$ cat src/rtl/riscv_pkg.sv
// Shared RISC-V front-end constants and types used by the fetch stage.
package riscv_pkg;
  localparam int          XLEN       = 32;
  localparam logic [31:0] NOP_INSTR  = 32'h0000_0013;
  localparam logic [6:0]  OPC_BRANCH = 7'b1100011;

  typedef logic [XLEN-1:0] pc_t;
endpackage

$ cat src/rtl/btfn_predictor.sv
// Backward-taken/forward-not-taken static predictor; only built with FETCH_BTFN_PREDICT_EN.
`ifdef FETCH_BTFN_PREDICT_EN
module btfn_predictor
  import riscv_pkg::*;
(
  input  logic [31:0] instr,
  input  pc_t         pc,
  output logic        pred_taken,
  output pc_t         pred_target
);
  pc_t b_imm;

  // B-type immediate: {imm[12], imm[11], imm[10:5], imm[4:1], 0}, sign-extended from bit 12
  assign b_imm       = {{19{instr[31]}}, instr[31], instr[7], instr[30:25], instr[11:8], 1'b0};
  assign pred_taken  = (instr[6:0] == OPC_BRANCH) && instr[31];
  assign pred_target = pc + b_imm;
endmodule
`endif

$ cat src/rtl/fetch_stage.sv
// Instruction fetch: PC register and IF/EX pipeline register with stall/redirect/flush.
// Optional static backward-branch prediction enabled by macro FETCH_BTFN_PREDICT_EN.
module fetch_stage
  import riscv_pkg::*;
#(
  parameter logic [31:0] RESET_PC = 32'h0000_0000
) (
  input  logic        clk,
  input  logic        reset,
  input  logic        stall_i,
  input  logic        redirect_i,
  input  logic [31:0] redirect_pc_i,
  output logic [31:0] imem_addr_o,
  input  logic [31:0] imem_rdata_i,
  output logic [31:0] if_pc_o,
  output logic [31:0] if_instr_o,
  output logic        if_valid_o,
  output logic        if_pred_taken_o
);
  pc_t  pc;
  pc_t  pc_plus4;
  pc_t  next_pc;
  pc_t  redirect_target;
  logic pred_taken;
  pc_t  pred_target;

  assign imem_addr_o     = pc;
  assign pc_plus4        = pc + 32'd4;
  assign redirect_target = redirect_pc_i & ~32'd3;

`ifdef FETCH_BTFN_PREDICT_EN
  logic pred_q;

  btfn_predictor u_btfn_predictor (
    .instr       (imem_rdata_i),
    .pc          (pc),
    .pred_taken  (pred_taken),
    .pred_target (pred_target)
  );

  always_ff @(posedge clk) begin
    if (reset || redirect_i)
      pred_q <= 1'b0;
    else if (!stall_i)
      pred_q <= pred_taken;
  end

  assign if_pred_taken_o = pred_q;
`else
  assign pred_taken      = 1'b0;
  assign pred_target     = pc_plus4;
  assign if_pred_taken_o = 1'b0;
`endif

  // Prediction only reaches the PC on the unstalled, non-redirect path below.
  assign next_pc = pred_taken ? pred_target : pc_plus4;

  always_ff @(posedge clk) begin
    if (reset) begin
      pc         <= RESET_PC;
      if_pc_o    <= '0;
      if_instr_o <= NOP_INSTR;
      if_valid_o <= 1'b0;
    end else if (redirect_i) begin
      pc         <= redirect_target;
      if_pc_o    <= '0;
      if_instr_o <= NOP_INSTR;
      if_valid_o <= 1'b0;
    end else if (!stall_i) begin
      pc         <= next_pc;
      if_pc_o    <= pc;
      if_instr_o <= imem_rdata_i;
      if_valid_o <= 1'b1;
    end
  end
endmodule

$ cat config.mk
export PLATFORM = asap7
export DESIGN_NAME = fetch_stage
export DESIGN_NICKNAME = d
export VERILOG_FILES = /design/src/rtl/riscv_pkg.sv /design/src/rtl/btfn_predictor.sv /design/src/rtl/fetch_stage.sv
export SDC_FILE = /design/constraint.sdc
export NUM_CORES = 1
export LEC_CHECK = 0
export BUFFER_PORTS_ARGS = -buffer_cell BUFx2_ASAP7_75t_R
export CAP_MARGIN = 15
export CORE_MARGIN = 2
export CORE_UTILIZATION = 45
export CORNER = BC
export DETAILED_ROUTE_END_ITERATION = 10
export PLACE_DENSITY = 0.84
export SETUP_SLACK_MARGIN = 50.0
export SLEW_MARGIN = 20
export SYNTH_ARGS = -nofsm -noshare
export SYNTH_HDL_FRONTEND = slang
export SYNTH_SLANG_ARGS = --single-unit
$ cat constraint.sdc
# times in ps, capacitances in fF
create_clock -name clk -period 234 [get_ports clk]
set_clock_uncertainty 15 [all_clocks]
set_input_delay 11.7 -clock clk [delete_from_list [all_inputs] [get_ports clk]]
set_output_delay 11.7 -clock clk [all_outputs]
set_load 1 [all_outputs]
==> metrics.txt, run 1 <==
length in cells of the worst reg-to-reg path=5; largest fanout on the critical path=7; final standard cell utilization of the core=slightly below 70%; result of the run=complete, no violations; total wire length=2020 um; synthesized cell area=64.0 sq um; count of fill cells added during filler insertion=approximately 600; timing-limited maximum frequency=between 4000 and 5000 MHz; unique cell type count in the Yosys netlist=29; sum of negative setup slack=0 ps; worst setup timing slack at the placement stage=~16 ps; delay of the slowest cell on the worst path=~50 ps; final cell count without fillers=969; Critical Setup Path Class=flip-flop to flip-flop; clock slew at reported path FFs=~21 ps; die width=about 16 um; worst supply voltage drop on vdd=between 0.005 and 0.006 V; number of clock sinks=a little over 90; routed via count divided by cell count=between 6 and 7; total power divided by cell area=13500 nW/um^2; Yosys warnings=1; kind of start point of the critical path=flip-flop; total power consumption of the routed design=1.27 mW; vias in the first global route=5858; Mapped Cells=approximately 530; commonest non-fill, non-tap cell in the layout=BUFx2_ASAP7_75t_R; Detailed Route Iter0 Violations=140; Die Outline Area=~250 sq um; DIE HEIGHT=15.9 um; number of cell rows=43; post-route minimum period=approximately 210 ps; final number of hold-violating endpoints=0; final routed wire length divided by cell count=roughly 2.1 um; Max Cap Violations=0; area taken by flip-flops and latches=27.2 sq um; worst slack on hold paths=~2.9 ps; number of detailed-routing iterations run before antenna repair=3; classification of the worst-slack hold path=input pin to flip-flop; leakage power summed over all cells=roughly 62 nW; final worst path period share=about nine tenths; first-pass GRT wire length=2990 um; worst-path cell chain=OR4x1 > OR4x2 > OR4x1 > AO21x1 > OA211x2; net count of the finished layout=946; total DRC errors in the routed layout=0; CP Data Arrival Time=243 ps; CP most frequent cell=OR4x1_ASAP7_75t_R; final design instance area without fill=roughly 94 sq um; pin count of the biggest net entering global routing=65; unrepaired setup endpoints after global routing=true; top-area cell type share of the netlist area=42.3%; Port Buf Inserts=roughly 160; area of the core region=about 140 sq um; cell type with the largest total area after synthesis=DFFHQNx1_ASAP7_75t_R; Synth Area per Inst=roughly 0.12 sq um; data required time at the worst endpoint=between 200 and 300 ps; starting density of the core=a little under half; slowest cell on the critical path=DFFHQNx2_ASAP7_75t_R; final setup violation count=0; area growth from synthesis to final layout=46.7%; Via Count=6374; proportion of synthesized chip area in sequential cells=between 40% and 50%; commonest cells after routing, fill and taps aside=330 x BUFx2_ASAP7_75t_R, 94 x INVx1_ASAP7_75t_R, 89 x DFFHQNx1_ASAP7_75t_R, 62 x OA211x2_ASAP7_75t_R, 48 x NAND2x1_ASAP7_75t_R; TritonCTS clock tree=done; Final Max Tran Viols=0; final RePlAce weighted congestion=roughly 0.6; type of destination of the critical path=flip-flop; max_slew headroom=approximately 73%; combined global-route utilization of all metal layers=9.18%; Root Buffer=BUFx4_ASAP7_75t_R; number of synthesized register bits=between 90 and 100; placed wire-length estimate after detailed placement=~1300 um; maximum clock insertion buffer count=2; transition at the pin with the smallest max-transition slack=around 86 ps; antenna diode count=0; hold path cells=4; share of final-layout standard cells stronger than drive strength 1=60.4%; TritonCTS buffer count=9; maximum level of the CTS H-tree=3; number of routed nets with antenna violations=0; cell types with the largest area share after synthesis=DFFHQNx1_ASAP7_75t_R 42%, OA211x2_ASAP7_75t_R 11%, INVx1_ASAP7_75t_R 6.6%; clock latency on the worst-skew pair=between 40 and 50 ps; placed cell areas=77.4 sq um; total grt overflow=0; DP Cell Count=756; post-route setup slack=23.5 ps; area of combinational cells with multiple inputs=about 30 sq um; Top-Level Pins=approximately 170
-- timing repair --
item,in CTS,in global routing
hold buffers,160,9
resized for setup,6,6
endpoints found under the setup margin,22,30
hold endpoints to repair,64,8
setup buffers,20,8
pin swaps,19,12
-- metal layers --
metal	global-route usage (%)	vias up	wire, um
M1	-	2446	-
M2	18.9	3272	684
M3	19.2	556	957
M4	3.45	100	278
M5	2.99	0	96
M6	0	0	0
M7	0	-	0
-- registers in the layout, summed over array words and instances (netlist names) --
signal / cells
if_instr_o: 32
if_pc_o: 30
imem_addr_o: 30
if_valid_o: 1
-- power breakdown --
group,total [mW],switching (mW),internal [mW]
combinational,0.301,0.128,0.173
clock,0.320,0.202,0.117
sequential,0.647,0.0192,0.628
-- Yosys cell counts, drive strengths merged --
cell	number
AND2	14
AND3	17
AO21	26
AO22	1
AO32	13
AOI21	4
AOI211	1
AOI22	1
BUF	41
DFFHQN	93
INV	96
NAND2	48
NOR2	7
OA21	7
OA211	62
OAI21	9
OR2	39
OR3	14
OR4	17
OR5	9
TIELO	1
XNOR2	4
XOR2	1
-- logic make-up (layout without fill, tap and decap cells) --
group,after synthesis,after routing,share of synthesized area [%]
and+or+nand+nor,165,165,23.4
other,1,5,0.0683
xor gates and xnor gates,5,5,1.30
DFF,93,93,42.3
buffers and inverters,137,491,11.4
AOI/OAI and AO/OA,124,124,21.4
-- worst max-delay path, delay by kind of cell (launching register included) --
family	cells	cell delay (ps)
flip-flops	1	51
AND/OR/NAND/NOR	3	101
AO/OA/AOI/OAI	2	41
-- path summary, 6_finish.rpt --
check,start,to,slack (ps)
setup / recovery,imem_addr_o[2]$_SDFFE_PP0P_,imem_addr_o[17]$_SDFFE_PP0P_,23
setup reg to reg,imem_addr_o[2]$_SDFFE_PP0P_,imem_addr_o[17]$_SDFFE_PP0P_,23
hold / removal,redirect_i,imem_addr_o[13]$_SDFFE_PP0P_,3
hold reg to reg,if_instr_o[4]$_SDFFE_PP1N_,if_instr_o[4]$_SDFFE_PP1N_,30
-- cell type report --
type                       instances  share of cell area, %
multi-input combinational        294                   31.6
timing repair buffer             379                   30.6
sequential                        93                   28.9
inverter                          96                   4.50
tap                               86                   2.67
clock buffer                      12                   1.21
clock inverter                     4                  0.310
tie                                5                  0.233
Power figures use the tool's default switching activity.
==> run 2: changes to the inputs <==
--- a/config.mk
+++ b/config.mk
@@ -10,6 +10,7 @@
 export CORE_MARGIN = 2
 export CORE_UTILIZATION = 45
 export CORNER = BC
+export CTS_BUF_LIST = BUFx8_ASAP7_75t_R BUFx16f_ASAP7_75t_R
 export DETAILED_ROUTE_END_ITERATION = 10
 export PLACE_DENSITY = 0.84
 export SETUP_SLACK_MARGIN = 50.0
==> metrics.txt, run 2 (synthesized netlist as in run 1, its figures left out) <==
result of the run=complete, no violations (unchanged); worst slack on hold paths=0.0119 ps (was 2.88 ps); routed via count divided by cell count=6.74 (was 6.58); number of clock sinks=93 (unchanged); final setup violation count=0 (unchanged); TritonCTS buffer count=9 (unchanged); final RePlAce weighted congestion=0.598 (unchanged); die width=15.9 um (unchanged); pin count of the biggest net entering global routing=65 (unchanged); data required time at the worst endpoint=254 ps (was 267 ps); total grt overflow=0 (unchanged); critical hold path startpoint=redirect_pc_i[10] (was redirect_i); power share of the combinational group=21.0% (was 23.8%); leakage power summed over all cells=60.5 nW (was 62.2 nW); largest delay contributor family on the critical path=simple AND/OR/NAND/NOR gates (unchanged); relative contribution of sequential cells to total power=49.1% (was 51.0%); number of routed nets with antenna violations=0 (unchanged); total power divided by cell area=14700 nW/um^2 (was 13500 nW/um^2); commonest non-fill, non-tap cell in the layout=BUFx2_ASAP7_75t_R (unchanged); number of flip-flops under the largest register name=32 (unchanged); CP Data Arrival Time=228 ps (was 243 ps); classification of the worst-slack hold path=input pin to flip-flop (unchanged); TritonCTS clock tree=done (unchanged); final standard cell utilization of the core=65.8% (was 68.4%); Port Buf Inserts=158 (unchanged); placed cell areas=77.4 sq um (unchanged); delay of the slowest cell on the worst path=43 ps (was 51 ps); Final Max Tran Viols=0 (unchanged); worst path bufs/invs=1 (was 0); post-route setup slack=25.3 ps (was 23.5 ps); number of cell rows=43 (unchanged); worst supply voltage drop on vdd=0.00615 V (was 0.00575 V); Die Outline Area=254 sq um (unchanged); worst reg-to-reg setup slack=25 ps (was 23 ps); commonest cells after routing, fill and taps aside=265 x BUFx2_ASAP7_75t_R, 99 x INVx1_ASAP7_75t_R, 89 x DFFHQNx1_ASAP7_75t_R, 62 x OA211x2_ASAP7_75t_R, 52 x BUFx3_ASAP7_75t_R (was 330 x BUFx2_ASAP7_75t_R, 94 x INVx1_ASAP7_75t_R, 89 x DFFHQNx1_ASAP7_75t_R, 62 x OA211x2_ASAP7_75t_R, 48 x NAND2x1_ASAP7_75t_R); worst-path cell chain=BUFx3 > OR4x1 > OR4x1 > OR5x1 > NAND2x1 > AO32x1 (was OR4x1 > OR4x2 > OR4x1 > AO21x1 > OA211x2); length in cells of the worst reg-to-reg path=6 (was 5); timing-limited maximum frequency=4790 MHz (was 4750 MHz); maximum level of the CTS H-tree=3 (unchanged); total wire length=1900 um (was 2020 um); starting density of the core=46.6% (unchanged); Worst Hold Endpoint=imem_addr_o[10]$_SDFFE_PP0P_ (was imem_addr_o[13]$_SDFFE_PP0P_); switching power of the nets=0.352 mW (was 0.349 mW); type of destination of the critical path=flip-flop (unchanged); Biggest register=if_instr_o (unchanged); DP Cell Count=756 (unchanged); maximum clock insertion buffer count=2 (unchanged); DIE HEIGHT=15.9 um (unchanged); Critical R2R Launch=imem_addr_o[10]$_SDFFE_PP0P_ (was imem_addr_o[2]$_SDFFE_PP0P_); internal power=0.974 mW (was 0.918 mW); max_slew headroom=76.4% (was 73.2%); hold path cells=5 (was 4); combined global-route utilization of all metal layers=8.69% (was 9.18%); placed wire-length estimate after detailed placement=1330 um (unchanged); clock latency on the worst-skew pair=43 ps (was 50 ps); CP most frequent cell=OR4x1_ASAP7_75t_R (unchanged); total power consumption of the routed design=1.33 mW (was 1.27 mW); post-route minimum period=209 ps (was 211 ps); clock slew at reported path FFs=15 ps (was 21 ps); final routed wire length divided by cell count=2.09 um (was 2.08 um); switching power share of the total=26.5% (was 27.6%); unrepaired setup endpoints after global routing=true (unchanged); antenna diode count=0 (unchanged); Critical Setup Path Class=flip-flop to flip-flop (unchanged); Max Cap Violations=0 (unchanged); slowest cell on the critical path=DFFHQNx1_ASAP7_75t_R (was DFFHQNx2_ASAP7_75t_R); sum of negative setup slack=0 ps (unchanged); kind of start point of the critical path=flip-flop (unchanged); Detailed Route Iter0 Violations=234 (was 140); number of detailed-routing iterations run before antenna repair=4 (was 3); vias in the first global route=5503 (was 5858); end of the worst register-to-register path=imem_addr_o[21]$_SDFFE_PP0P_ (was imem_addr_o[17]$_SDFFE_PP0P_); final cell count without fillers=912 (was 969); proportion of power drawn by the clock network=30.0% (was 25.2%); Root Buffer=BUFx8_ASAP7_75t_R (was BUFx4_ASAP7_75t_R); share of final-layout standard cells stronger than drive strength 1=57.0% (was 60.4%); Via Count=6145 (was 6374); first-pass GRT wire length=2830 um (was 2990 um); largest fanout on the critical path=3 (was 7); total DRC errors in the routed layout=0 (unchanged); area of the core region=137 sq um (unchanged); area growth from synthesis to final layout=41.1% (was 46.7%); Top-Level Pins=166 (unchanged); final design instance area without fill=90.4 sq um (was 94.0 sq um); final worst path period share=89.2% (was 90.0%); transition at the pin with the smallest max-transition slack=75.4 ps (was 85.8 ps); net count of the finished layout=889 (was 946); final number of hold-violating endpoints=0 (unchanged); worst setup timing slack at the placement stage=15.5 ps (unchanged)
run 2: cell types whose count changed in the layout (fill, tap and decap cells not counted):
cell,delta
BUFx6f_ASAP7_75t_R,-1
BUFx8_ASAP7_75t_R,+9
BUFx3_ASAP7_75t_R,+6
INVx2_ASAP7_75t_R,-2
INVx1_ASAP7_75t_R,+5
BUFx4_ASAP7_75t_R,-9
BUFx2_ASAP7_75t_R,-65
run 2: routing by layer:
layer,wire length (um),GRT usage (%),vias to the layer above
M1,-,-,2332
M2,676,18.5,3149
M3,864,17.3,550
M4,259,3.35,112
M5,103,3.17,2
M6,0,0,0
M7,0,0,-
run 2: what timing repair did:
item,CTS,global route
endpoints found under the hold margin,64,0
pin swaps,20,13
setup endpoints to repair,22,26
hold buffers,107,0
resized for setup,5,3
setup buffers,21,12
run 2: worst max-delay path by stage:
stage,end,startpoint,slack (ps),cells after the start
final,imem_addr_o[21]$_SDFFE_PP0P_,imem_addr_o[10]$_SDFFE_PP0P_,25,6
after global routing,imem_addr_o[21]$_SDFFE_PP0P_,imem_addr_o[10]$_SDFFE_PP0P_,24,6
after CTS,imem_addr_o[21]$_SDFFE_PP0P_,imem_addr_o[10]$_SDFFE_PP0P_,29,6
after detailed placement,imem_addr_o[17]$_SDFFE_PP0P_,imem_addr_o[5]$_SDFFE_PP0P_,16,5
after global placement,imem_addr_o[17]$_SDFFE_PP0P_,imem_addr_o[5]$_SDFFE_PP0P_,18,5
after floorplan,imem_addr_o[30]$_SDFFE_PP0P_,imem_addr_o[17]$_SDFFE_PP0P_,18,6
run 2: area by class of cell:
type | instances | area [sq um]
flip-flops and latches | 93 | 27.2
tie cells | 5 | 0.219
clock buffers | 9 | 1.57
multi-input cells | 294 | 29.7
clock inverters | 7 | 0.423
inverters | 96 | 4.20
well taps | 86 | 2.51
fillers | 629 | 46.9
repair buffers | 322 | 24.6
run 2: tightest hold or removal path, stage by stage:
cell	delay [ps]
BUFx2_ASAP7_75t_R	10
BUFx2_ASAP7_75t_R	12
AND2x2_ASAP7_75t_R	12
AO21x1_ASAP7_75t_R	11
AND2x2_ASAP7_75t_R	13
run 2: power groups by stage:
stage / Clock, mW / Combinational, mW / Sequential (mW)
floorplan: 0 / 0.142 / 0.671
finish: 0.397 / 0.278 / 0.650
detailed placement: 0 / 0.217 / 0.671
CTS: 0.400 / 0.270 / 0.650
global route: 0.419 / 0.290 / 0.651
global placement: 0 / 0.215 / 0.669
==> run 3: changes to the inputs <==
--- a/config.mk
+++ b/config.mk
@@ -7,6 +7,7 @@
 export LEC_CHECK = 0
 export BUFFER_PORTS_ARGS = -buffer_cell BUFx2_ASAP7_75t_R
 export CAP_MARGIN = 15
+export CORE_ASPECT_RATIO = 1.4
 export CORE_MARGIN = 2
 export CORE_UTILIZATION = 45
 export CORNER = BC
==> metrics.txt, run 3 (synthesized netlist as in run 1, its figures left out) <==
result of the run=complete, no violations (unchanged); final design instance area without fill=91.3 sq um (was 90.4 sq um); number of clock sinks=93 (unchanged); DIE HEIGHT=18.1 um (was 15.9 um); clock slew at reported path FFs=14 ps (was 15 ps); antenna diode count=0 (unchanged); total power divided by cell area=15300 nW/um^2 (was 14700 nW/um^2); largest delay contributor family on the critical path=simple AND/OR/NAND/NOR gates (unchanged); number of flip-flops under the largest register name=32 (unchanged); number of cell rows=51 (was 43); data required time at the worst endpoint=259 ps (was 254 ps); timing-limited maximum frequency=4810 MHz (was 4790 MHz); die width=14.1 um (was 15.9 um); type of destination of the critical path=flip-flop (unchanged); classification of the worst-slack hold path=input pin to flip-flop (unchanged); starting density of the core=46.5% (was 46.6%); sum of negative setup slack=0 ps (unchanged); Die Outline Area=255 sq um (was 254 sq um); Biggest register=if_instr_o (unchanged); total grt overflow=0 (unchanged); worst setup timing slack at the placement stage=14.2 ps (was 15.5 ps); pin count of the biggest net entering global routing=59 (was 65); unrepaired setup endpoints after global routing=true (unchanged); Via Count=5985 (was 6145); net count of the finished layout=888 (was 889); post-route minimum period=208 ps (was 209 ps); TritonCTS clock tree=done (unchanged); kind of start point of the critical path=flip-flop (unchanged); maximum level of the CTS H-tree=3 (unchanged); clock latency on the worst-skew pair=42 ps (was 43 ps); number of routed nets with antenna violations=0 (unchanged); total DRC errors in the routed layout=0 (unchanged); TritonCTS buffer count=9 (unchanged); placed wire-length estimate after detailed placement=1340 um (was 1330 um); count of fill cells added during filler insertion=650 (was 629); worst slack on hold paths=1.46 ps (was 0.0119 ps); total power consumption of the routed design=1.39 mW (was 1.33 mW); transition at the pin with the smallest max-transition slack=103 ps (was 75.4 ps); area of the core region=138 sq um (was 137 sq um); first-pass GRT wire length=2840 um (was 2830 um); post-route setup slack=26.2 ps (was 25.3 ps); top sig layer=M5; Root Buffer=BUFx8_ASAP7_75t_R (unchanged); commonest non-fill, non-tap cell in the layout=BUFx2_ASAP7_75t_R (unchanged); final setup violation count=0 (unchanged); slowest cell on the critical path=OR4x2_ASAP7_75t_R (was DFFHQNx1_ASAP7_75t_R); Final Max Tran Viols=0 (unchanged); vias in the first global route=5563 (was 5503); Critical Setup Path Class=flip-flop to flip-flop (unchanged); largest fanout on the critical path=7 (was 3); maximum clock insertion buffer count=2 (unchanged); worst supply voltage drop on vdd=0.00602 V (was 0.00615 V); CP most frequent cell=OR4x1_ASAP7_75t_R (unchanged); Port Buf Inserts=158 (unchanged); max_slew headroom=67.9% (was 76.4%); total wire length=1880 um (was 1900 um); share of final-layout standard cells stronger than drive strength 1=57.3% (was 57.0%); routed via count divided by cell count=6.46 (was 6.74); placed cell areas=77.7 sq um (was 77.4 sq um); Routed M3 length=977 um (was 864 um); leakage power summed over all cells=61.1 nW (was 60.5 nW); final routed wire length divided by cell count=2.03 um (was 2.09 um); final number of hold-violating endpoints=0 (unchanged); Top-Level Pins=166 (unchanged); CP Data Arrival Time=233 ps (was 228 ps); Max Cap Violations=0 (unchanged); worst-path cell chain=OR4x1 > OR4x2 > OR4x1 > AO21x1 > OA211x2 (was BUFx3 > OR4x1 > OR4x1 > OR5x1 > NAND2x1 > AO32x1); commonest cells after routing, fill and taps aside=264 x BUFx2_ASAP7_75t_R, 97 x INVx1_ASAP7_75t_R, 88 x DFFHQNx1_ASAP7_75t_R, 62 x OA211x2_ASAP7_75t_R, 51 x BUFx3_ASAP7_75t_R (was 265 x BUFx2_ASAP7_75t_R, 99 x INVx1_ASAP7_75t_R, 89 x DFFHQNx1_ASAP7_75t_R, 62 x OA211x2_ASAP7_75t_R, 52 x BUFx3_ASAP7_75t_R); worst path bufs/invs=0 (was 1); area growth from synthesis to final layout=42.6% (was 41.1%); combined global-route utilization of all metal layers=8.57% (was 8.69%); routed length on M2=605 um (was 676 um); M4 routed wirelength=191 um (was 259 um); final worst path period share=88.8% (was 89.2%); number of detailed-routing iterations run before antenna repair=4 (unchanged); final RePlAce weighted congestion=0.540 (was 0.598); Detailed Route Iter0 Violations=157 (was 234); delay of the slowest cell on the worst path=43 ps (about the same)
## run 3: worst register-to-register path, stage by stage, from the launching register on
cell	delay (ps)
DFFHQNx1_ASAP7_75t_R	42
OR4x1_ASAP7_75t_R	37
OR4x2_ASAP7_75t_R	43
OR4x1_ASAP7_75t_R	30
AO21x1_ASAP7_75t_R	15
OA211x2_ASAP7_75t_R	25
## run 3: final cells by class
cell class | count | area (sq um) | area share [%]
Multi-Input combinational cell | 294 | 29.7 | 32.5
Sequential cell | 93 | 27.2 | 29.8
Timing Repair Buffer | 321 | 24.6 | 26.9
Inverter | 96 | 4.20 | 4.60
Tap cell | 102 | 2.97 | 3.26
Clock buffer | 12 | 2.25 | 2.46
Clock inverter | 4 | 0.233 | 0.256
Tie cell | 5 | 0.219 | 0.240
## run 3: where the power goes
| group | switching [mW] | leakage, nW | internal (mW) |
|---|---|---|---|
| Sequential | 0.0182 | 15.2 | 0.632 |
| Combinational | 0.121 | 43.8 | 0.158 |
| Clock | 0.210 | 2.13 | 0.256 |
## run 3: stage by stage
| stage | instances | util (%) |
|---|---|---|
| floorplan | 529 | - |
| global placement | 769 | 56.4 |
| detailed placement | 769 | 56.4 |
| CTS | 918 | 65.7 |
| global route | 927 | 66.4 |
| finish | 927 | 66.4 |
## run 3: final timing paths
path                                start                            to  slack, ps  cells after the start
max          imem_addr_o[13]$_SDFFE_PP0P_  imem_addr_o[17]$_SDFFE_PP0P_         26                      5
max reg2reg  imem_addr_o[13]$_SDFFE_PP0P_  imem_addr_o[17]$_SDFFE_PP0P_         26                      5
min reg2reg    if_instr_o[1]$_SDFFE_PP1N_    if_instr_o[1]$_SDFFE_PP1N_         30                      2
min                       imem_rdata_i[0]    if_instr_o[0]$_SDFFE_PP1N_          1                      6
## run 3: routing by layer
| layer | vias to the layer above | track usage [%] |
|---|---|---|
| M1 | 2328 | - |
| M6 | 0 | 0 |
| M2 | 3100 | 16.6 |
| M3 | 452 | 19.2 |
| M4 | 105 | 2.19 |
| M7 | - | 0 |
| M5 | 0 | 3.26 |
## run 3: repair_timing
action,in CTS,in global routing
setup endpoints to repair,23,26
setup buffers,27,9
resized for setup,7,3
pin swaps,25,18
hold buffers,106,0
endpoints found under the hold margin,62,0
